[src/rtl/div_pkg.sv]
// Shared types and sign helpers for the sequential restoring divider.
// Helpers work on a MAX_W-bit container; callers cast to their own width.
package div_pkg;

  typedef enum logic [1:0] {
    S_IDLE = 2'd0,
    S_ITER = 2'd1,
    S_FIX  = 2'd2
  } state_e;

  typedef enum logic [1:0] {
    ERR_NONE = 2'd0,
    ERR_ZERO = 2'd1,
    ERR_OVF  = 2'd2
  } err_e;

  localparam int MAX_W = 128;
  localparam int IDX_W = $clog2(MAX_W);

  function automatic logic [MAX_W-1:0] cond_neg(input logic [MAX_W-1:0] v, input logic neg);
    return neg ? (~v + MAX_W'(1)) : v;
  endfunction

  // w is the operand width inside the container; the sign bit is v[w-1]
  function automatic logic sign_of(input logic [MAX_W-1:0] v, input int w, input logic is_signed);
    return is_signed & v[IDX_W'(w - 1)];
  endfunction

  function automatic logic [MAX_W-1:0] mag(input logic [MAX_W-1:0] v, input int w, input logic is_signed);
    return cond_neg(v, sign_of(v, w, is_signed));
  endfunction

endpackage

[src/rtl/div_step.sv]
// One restoring division step on a 2W-bit partial remainder.
// Upper W bits are always < divisor on entry, so the difference fits in W bits.
module div_step #(
  parameter int WIDTH = 32
) (
  input  logic [2*WIDTH-1:0] rem_i,
  input  logic [WIDTH-1:0]   dsr_i,
  output logic [2*WIDTH-1:0] rem_o,
  output logic               q_o
);

  logic [WIDTH:0]   top;
  logic [WIDTH-1:0] diff;

  assign top   = rem_i[2*WIDTH-1:WIDTH-1];
  assign q_o   = (top >= {1'b0, dsr_i});
  assign diff  = top[WIDTH-1:0] - dsr_i;
  assign rem_o = {(q_o ? diff : top[WIDTH-1:0]), rem_i[WIDTH-2:0], 1'b0};

endmodule

[src/rtl/div_seq.sv]
// Sequential restoring divider, 2W/W, signed or unsigned, 1 or 2 quotient bits per cycle.
// WIDTH must be even, >= 8 and <= 64.
//   state  | meaning
//   S_IDLE | waiting for start; results and flags held
//   S_ITER | resolving BITS_PER_CYCLE quotient bits per cycle
//   S_FIX  | sign correction, range check, result/flag update, done pulse
module div_seq
  import div_pkg::*;
#(
  parameter int WIDTH          = 32,
  parameter int BITS_PER_CYCLE = 1
) (
  input  logic               clk,
  input  logic               rst_n,
  input  logic               start,
  input  logic               signed_div,
  input  logic [2*WIDTH-1:0] dividend,
  input  logic [WIDTH-1:0]   divisor,
  output logic               busy,
  output logic               done,
  output logic [WIDTH-1:0]   quotient,
  output logic [WIDTH-1:0]   remainder,
  output logic               div_zero,
  output logic               overflow
);

  localparam int K     = WIDTH / BITS_PER_CYCLE;
  localparam int CNT_W = $clog2(K) + 1;
  localparam logic [WIDTH-1:0] HALF = {1'b1, {(WIDTH-1){1'b0}}};

  state_e             state_q, state_d;
  err_e               err_q, err_d;
  logic               signed_q, signed_d;
  logic               qneg_q, qneg_d;
  logic               rneg_q, rneg_d;
  logic [CNT_W-1:0]   cnt_q, cnt_d;
  logic [2*WIDTH-1:0] rem_q, rem_d;
  logic [WIDTH-1:0]   dsr_q, dsr_d;
  logic [WIDTH-1:0]   quo_q, quo_d;
  logic [WIDTH-1:0]   quotient_q, quotient_d;
  logic [WIDTH-1:0]   remainder_q, remainder_d;
  logic               done_q, done_d;
  logic               dz_q, dz_d;
  logic               ovf_q, ovf_d;

  logic               dvd_neg, dsr_neg;
  logic [2*WIDTH-1:0] dvd_mag;
  logic [WIDTH-1:0]   dsr_mag;
  logic               rng_ovf;

  assign dvd_neg = sign_of(MAX_W'(dividend), 2*WIDTH, signed_div);
  assign dsr_neg = sign_of(MAX_W'(divisor), WIDTH, signed_div);
  assign dvd_mag = (2*WIDTH)'(mag(MAX_W'(dividend), 2*WIDTH, signed_div));
  assign dsr_mag = WIDTH'(mag(MAX_W'(divisor), WIDTH, signed_div));

  // Steps chained combinationally; quotient bits come out MSB first
  logic [2*WIDTH-1:0]        chain [BITS_PER_CYCLE+1];
  logic [BITS_PER_CYCLE-1:0] qbits;

  assign chain[0] = rem_q;

  for (genvar g = 0; g < BITS_PER_CYCLE; g++) begin : g_step
    div_step #(.WIDTH(WIDTH)) u_step (
      .rem_i (chain[g]),
      .dsr_i (dsr_q),
      .rem_o (chain[g+1]),
      .q_o   (qbits[BITS_PER_CYCLE-1-g])
    );
  end

  // Magnitude fits in W bits here; only the signed range can still overflow
  assign rng_ovf = signed_q & (qneg_q ? (quo_q > HALF) : quo_q[WIDTH-1]);

  always_comb begin
    state_d     = state_q;
    err_d       = err_q;
    signed_d    = signed_q;
    qneg_d      = qneg_q;
    rneg_d      = rneg_q;
    cnt_d       = cnt_q;
    rem_d       = rem_q;
    dsr_d       = dsr_q;
    quo_d       = quo_q;
    quotient_d  = quotient_q;
    remainder_d = remainder_q;
    done_d      = 1'b0;
    dz_d        = dz_q;
    ovf_d       = ovf_q;

    case (state_q)
      S_IDLE: begin
        if (start) begin
          signed_d = signed_div;
          qneg_d   = dvd_neg ^ dsr_neg;
          rneg_d   = dvd_neg;
          rem_d    = dvd_mag;
          dsr_d    = dsr_mag;
          quo_d    = '0;
          cnt_d    = CNT_W'(K - 1);
          if (dsr_mag == '0) begin
            err_d   = ERR_ZERO;
            state_d = S_FIX;
          end else if (dvd_mag[2*WIDTH-1:WIDTH] >= dsr_mag) begin
            err_d   = ERR_OVF;
            state_d = S_FIX;
          end else begin
            err_d   = ERR_NONE;
            state_d = S_ITER;
          end
        end
      end

      S_ITER: begin
        rem_d = chain[BITS_PER_CYCLE];
        quo_d = {quo_q[WIDTH-BITS_PER_CYCLE-1:0], qbits};
        if (cnt_q == '0) begin
          state_d = S_FIX;
        end else begin
          cnt_d = cnt_q - CNT_W'(1);
        end
      end

      S_FIX: begin
        done_d  = 1'b1;
        state_d = S_IDLE;
        case (err_q)
          ERR_ZERO: begin
            dz_d  = 1'b1;
            ovf_d = 1'b0;
          end
          ERR_OVF: begin
            dz_d  = 1'b0;
            ovf_d = 1'b1;
          end
          default: begin
            dz_d = 1'b0;
            if (rng_ovf) begin
              ovf_d = 1'b1;
            end else begin
              ovf_d       = 1'b0;
              quotient_d  = WIDTH'(cond_neg(MAX_W'(quo_q), qneg_q));
              remainder_d = WIDTH'(cond_neg(MAX_W'(rem_q[2*WIDTH-1:WIDTH]), rneg_q));
            end
          end
        endcase
      end

      default: state_d = S_IDLE;
    endcase
  end

  always_ff @(posedge clk or negedge rst_n) begin
    if (!rst_n) begin
      state_q     <= S_IDLE;
      err_q       <= ERR_NONE;
      signed_q    <= 1'b0;
      qneg_q      <= 1'b0;
      rneg_q      <= 1'b0;
      cnt_q       <= '0;
      rem_q       <= '0;
      dsr_q       <= '0;
      quo_q       <= '0;
      quotient_q  <= '0;
      remainder_q <= '0;
      done_q      <= 1'b0;
      dz_q        <= 1'b0;
      ovf_q       <= 1'b0;
    end else begin
      state_q     <= state_d;
      err_q       <= err_d;
      signed_q    <= signed_d;
      qneg_q      <= qneg_d;
      rneg_q      <= rneg_d;
      cnt_q       <= cnt_d;
      rem_q       <= rem_d;
      dsr_q       <= dsr_d;
      quo_q       <= quo_d;
      quotient_q  <= quotient_d;
      remainder_q <= remainder_d;
      done_q      <= done_d;
      dz_q        <= dz_d;
      ovf_q       <= ovf_d;
    end
  end

  assign busy      = (state_q != S_IDLE);
  assign done      = done_q;
  assign quotient  = quotient_q;
  assign remainder = remainder_q;
  assign div_zero  = dz_q;
  assign overflow  = ovf_q;

endmodule

[config.mk]
export PLATFORM = ihp-sg13g2
export DESIGN_NAME = div_seq
export DESIGN_NICKNAME = d
export VERILOG_FILES = /design/src/rtl/div_pkg.sv /design/src/rtl/div_step.sv /design/src/rtl/div_seq.sv
export SDC_FILE = /design/constraint.sdc
export NUM_CORES = 1
export LEC_CHECK = 0
export ABC_AREA = 1
export CAP_MARGIN = 20
export CORE_ASPECT_RATIO = 0.7
export CORE_MARGIN = 25
export CORE_UTILIZATION = 34
export DETAILED_ROUTE_END_ITERATION = 10
export DONT_BUFFER_PORTS = 1
export PLACE_DENSITY = 0.47
export SLEW_MARGIN = 15
export SYNTH_ARGS = -nofsm -noshare
export SYNTH_HDL_FRONTEND = slang
export SYNTH_SLANG_ARGS = --single-unit
[constraint.sdc]
create_clock -name clk -period 4.8 [get_ports clk]
set_input_delay 0.72 -clock clk [delete_from_list [all_inputs] [get_ports clk]]
set_output_delay 0.72 -clock clk [all_outputs]
set_load 0.05 [all_outputs]
==> results of run 1 <==
==> report_power, final <==
group | internal [W] | total, W | switching, W
Combinational | 0.00111 | 0.00306 | 0.00195
Clock | 0.00100 | 0.00156 | 0.000554
Sequential | 0.00328 | 0.00392 | 0.000644
==> sequential cells by signal (all words and copies together) (netlist names) <==
register   flops
cnt_q          6
div_zero       1
done           1
dsr_q         32
err_q          2
overflow       1
qneg_q         1
quo_q         32
quotient      32
rem_q         64
remainder     32
rneg_q         1
signed_q       1
state_q        2
==> per-stage QoR <==
| step | std cells | hold slack, ns | setup slack, ns |
|---|---|---|---|
| floorplan | 1900 | 0.260 | 1.23 |
| global placement | 1909 | 0.269 | 0.597 |
| detailed placement | 1909 | 0.270 | 0.453 |
| CTS | 1942 | 0.278 | 0.745 |
| global route | 1942 | 0.283 | 0.174 |
| finish | 1942 | 0.275 | 0.665 |
==> cells by family after synthesis <==
group	count (synthesis)	synth area share (%)
compound gates	433	15.8
xor+xnor	175	9.94
buf+inv	332	10.9
flops	208	39.9
mux	4	0.298
simple gates	748	23.2
==> how the worst max path moves through the flow <==
stage | endpoint | startpoint | slack [ns] | cells after the start
after detailed placement | state_q[1] | dividend[2] | 0.45 | 32
after floorplan | state_q[1] | dividend[2] | 1.23 | 33
after CTS | state_q[1] | dividend[2] | 0.75 | 32
after global placement | state_q[1] | dividend[2] | 0.60 | 31
final | state_q[1] | dividend[2] | 0.67 | 32
after global routing | quotient[4] | quo_q[0] | 0.17 | 37
==> layout make-up <==
class                   instances  area [µm²]
inverters                     229        1340
clock buffers                  33        1500
repair buffers                112         824
fillers                      4957       47700
flip-flops and latches        208       10200
multi-input cells            1360       12600
==> metal layers <==
metal,share of wire (%),routed length [µm],vias up
Metal4,0.89,510,0
Metal5,0,0,-
Metal2,51,29100,5434
Metal1,-,-,6281
Metal3,48,27500,88
==> synth_stat cells (all sizes together) <==
library cell	n	area, µm²
a22oi	33	358
a21o	4	50.8
nand4	3	32.7
and2	2	18.1
inv	229	1340
buf	103	1450
nand2b	31	303
nor4	1	10.9
or4	1	14.5
mux2	4	76.2
dfrbpq	208	10200
and3	2	25.4
nand3	67	608
xnor2	142	2060
nand3b	7	88.9
a21oi	144	1330
nor2b	21	201
xor2	33	479
o21ai	252	2290
or2	4	36.3
nor3	12	131
nor2	237	1800
nand2	360	2650
==> impl_metrics.toml, run 1 <==
[sta]
skew_ns = 0.00982
setup_tns_ns = 0
drv_fanout = 0
fmaxAchievable_ghz = 0.242
tightestPinTransition_ns = 0.406
drv_slew = 0
relSlewSlack_pct = 83.8
fin_crit_sh_pct = 86.1
rsz0062_at_grt = "false"
finalCriticalPeriod_ns = 4.13
setup_viol = 0
hold_viol = 0

[critical_path]
crit_buf_inv = 3
critical_path_class = "input port to register"
ff2ff_setup_slack_ns = 0.83
critical-path-slowest-cell = "nand4_1"
cpPeakStageDelay_ns = 0.27
required_ns = 4.94
critPathLaunchType = "input port"
endpoint_kind = "register"
worstPathArrival_ns = 4.27
r2r-start = "quo_q[0]"
critical-path-top-delay-family = "simple AND/OR/NAND/NOR gates"
r2r-end = "quotient[18]"
crit_fanout = 6
crit_top_cell = "nor2_2"
r2r_cells = 37

[route]
antenna_left = 0
drt_wl_total_um = 57000
first_pass_iters = 4
num_vias = 11803
drt_iter0_markers = 530
drcViolationCount = 0
vias_per_cell = 6.08
routedWlPerCell_um = 29.4

[grt]
grt_usage_pct = 7.04
grt_util_metal3_pct = 12.4
grt_max_degree = 209
grt_util_metal4_pct = 0
antenna_found_initial = 0
grt_pass1_wl_um = 86600
gr-max-usage-layer = "Metal2"
grt_pass1_vias = 12469
grt_overflow = 0
metal2_usage_pct = 16.1

[placement]
placed_area_um2 = 24900
dp_hpwl_um = 44700
portBuffers = 0
gp_congestion = 0.493

[logic_synthesis]
synth_area_um2 = 25500
ys_seq_area_share_pct = 39.9
ys_types = 36
yosysWarnings = 1
synth_cells = 1900
syn_avg_cell_area_um2 = 13.4
synthesis.nets = 2000
ys_ff_latch = 208

[cts]
cts_resized = 0
cts_buffers = 31
htreeDepth = 2
tritoncts = "done"
root_buffer = "buf_16"
cts_setup_buffers = 0
cts-hold-fix-buffers = 0
clk_pin_slew_ns = 0.03
clock-sinks = 208
worstSkewPairLatency_ns = 0.26
cts_buffer_depth = 3

[floorplanning]
ios = 168
rows = 60
die_area_um2 = 105000
die_x_um = 378
coreArea_um2 = 74100
start_util_pct = 34.5
die_y_um = 279
taps = 0

[worst_hold_path]
hold_depth = 1
hold_start = "cnt_q[5]"
hp-class = "register to register"
hold_path_end = "cnt_q[5]"

[finish]
nets = 2042
area_growth_pct = 3.42
layout_common_cells = "nand2_1 (350), o21ai_1 (252), nor2_1 (214)"
layout_commonest_cell = "nand2_1"
layout-drive-gt1-share_pct = 6.33
design_area_um2 = 26400
antenna_cells = 0
fin_util_pct = 35.6

[power_and_ir_drop]
finalPower_w = 0.00854
ir_worst_vdd_v = 0.0136
p_per_area_nw_per_um2 = 323
leakage_nw = 3080

[flow_run]
maxCapViolations = 0

[outcome]
status = "finished clean"
(Power assumes the default switching activity.)
==> run 2, diff against run 1 <==
--- a/config.mk
+++ b/config.mk
@@ -13,6 +13,7 @@
 export DETAILED_ROUTE_END_ITERATION = 10
 export DONT_BUFFER_PORTS = 1
 export PLACE_DENSITY = 0.47
+export REMOVE_ABC_BUFFERS = 1
 export SLEW_MARGIN = 15
 export SYNTH_ARGS = -nofsm -noshare
 export SYNTH_HDL_FRONTEND = slang
==> constraint.sdc (replaced) <==
create_clock -name clk -period 4.1 [get_ports clk]
set_input_delay 0.615 -clock clk [delete_from_list [all_inputs] [get_ports clk]]
set_output_delay 0.615 -clock clk [all_outputs]
set_load 0.05 [all_outputs]
==> impl_metrics.toml, run 2 (synthesized netlist as in run 1, its figures left out) <==
[sta]
drv_fanout = 0
setup_viol = 0
fmaxAchievable_ghz = 0.268
rsz0062_at_grt = "true"
fin_crit_sh_pct = 91.1
hold_viol = 0
finalWorstSetupSlack_ns = 0.363
drv_slew = 0
relSlewSlack_pct = 80.0
finalCriticalPeriod_ns = 3.74
skew_ns = 0.00924
tightestPinTransition_ns = 0.501

[finish]
layout-drive-gt1-share_pct = 7.30
layout_commonest_cell = "nand2_1"
largest_register = "rem_q"
layout_common_cells = "nand2_1 (350), o21ai_1 (252), nor2_1 (208), dfrbpq_1 (208), inv_1 (192)"
largest_reg_flops = 64
design_area_um2 = 26600
area_growth_pct = 4.33
nets = 2060
antenna_cells = 0

[cts]
tritoncts = "done"
clk_pin_slew_ns = 0.02
root_buffer = "buf_16"
cts_buffers = 31
cts_buffer_depth = 3
worstSkewPairLatency_ns = 0.26
clock-sinks = 208
htreeDepth = 2

[grt]
grt_util_metal4_pct = 0.0567
grt_pass1_vias = 12449
metal2_usage_pct = 16.4
antenna_found_initial = 0
gr-max-usage-layer = "Metal2"
grt_max_degree = 209
grt_usage_pct = 6.99
grt_pass1_wl_um = 86300
grt_util_metal3_pct = 12.0
grt_overflow = 0

[critical_path]
critical-path-top-delay-family = "simple AND/OR/NAND/NOR gates"
critical-path-slowest-cell = "dfrbpq_1"
crit_top_cell = "nor2_2"
ff2ff_setup_slack_ns = 0.36
r2r-start = "quo_q[0]"
critPathLaunchType = "register"
crit_buf_inv = 12
worstPathArrival_ns = 3.85
crit_fanout = 8
r2r-end = "quotient[31]"
endpoint_kind = "register"
crit_path_start = "quo_q[0]"
critical_path_class = "register to register"
cpPeakStageDelay_ns = 0.19
required_ns = 4.22
r2r_cells = 38

[placement]
placed_area_um2 = 25000
gp_congestion = 0.485
dp_hpwl_um = 44900
portBuffers = 0
dp_slack_ns = -0.0620

[route]
routedWlPerCell_um = 29.3
vias_per_cell = 6.13
drt_wl_total_um = 57400
drt_iter0_markers = 461
drcViolationCount = 0
num_vias = 12009
first_pass_iters = 4
antenna_left = 0

[worst_hold_path]
hp-class = "register to register"
hold_depth = 1
hold_start = "cnt_q[5]"
hold_path_end = "cnt_q[5]"

[floorplanning]
ios = 168
die_area_um2 = 105000
die_y_um = 279
coreArea_um2 = 74100
rows = 60
taps = 0
start_util_pct = 34.5
die_x_um = 378

[power_and_ir_drop]
ir_worst_vdd_v = 0.0182
p_per_area_nw_per_um2 = 379
leakage_nw = 3070

[outcome]
status = "finished clean"

[flow_run]
maxCapViolations = 0
==> run 2: cell types whose count changed in the layout (fill, tap and decap cells not counted), sizes merged <==
| cell | previous run | this run |
|---|---|---|
| buf | 145 | 163 |
==> run 2: report_power, final <==
part,internal [W],switching (W)
clock network,0.00117,0.000632
registers,0.00384,0.000722
logic,0.00137,0.00236
==> run 2: cell type report <==
cell class	instances	area (µm²)
Fill cell	4887	47500
Clock buffer	33	1500
Inverter	229	1340
Sequential cell	208	10200
Multi-Input combinational cell	1360	12600
Timing Repair Buffer	130	1030
==> run 2: how the worst max path moves through the flow <==
stage                   end  cells after the start
4_1_cts        quotient[31]                     37
3_3_place_gp     state_q[1]                     31
6_report       quotient[31]                     38
5_1_grt        quotient[31]                     38
3_5_place_dp     state_q[1]                     32
2_1_floorplan     rem_q[22]                      8
==> run 2: what timing repair did <==
item | CTS | global route
gates resized for setup | 0 | 8
setup endpoints to repair | 0 | 68
setup buffers | 0 | 14
hold buffers | 0 | 0
==> run 2: routing by layer <==
layer | part of all wire, % | wire length [µm]
Metal2 | 52 | 29900
Metal3 | 46 | 26600
Metal4 | 1.7 | 953
Metal5 | 0 | 0
==> run 2: stage by stage <==
step | power, W | util (%) | setup TNS [ns] | hold WS, ns | std cells
floorplan | 0.00716 | - | -149.07 | 0.260 | 1797
global placement | 0.00827 | 33.7 | 0 | 0.271 | 1913
detailed placement | 0.00829 | 33.7 | -0.161 | 0.269 | 1913
CTS | 0.0101 | 35.7 | 0 | 0.277 | 1946
global route | 0.0108 | 35.9 | -0.172 | 0.283 | 1960
finish | 0.0101 | 35.9 | 0 | 0.276 | 1960
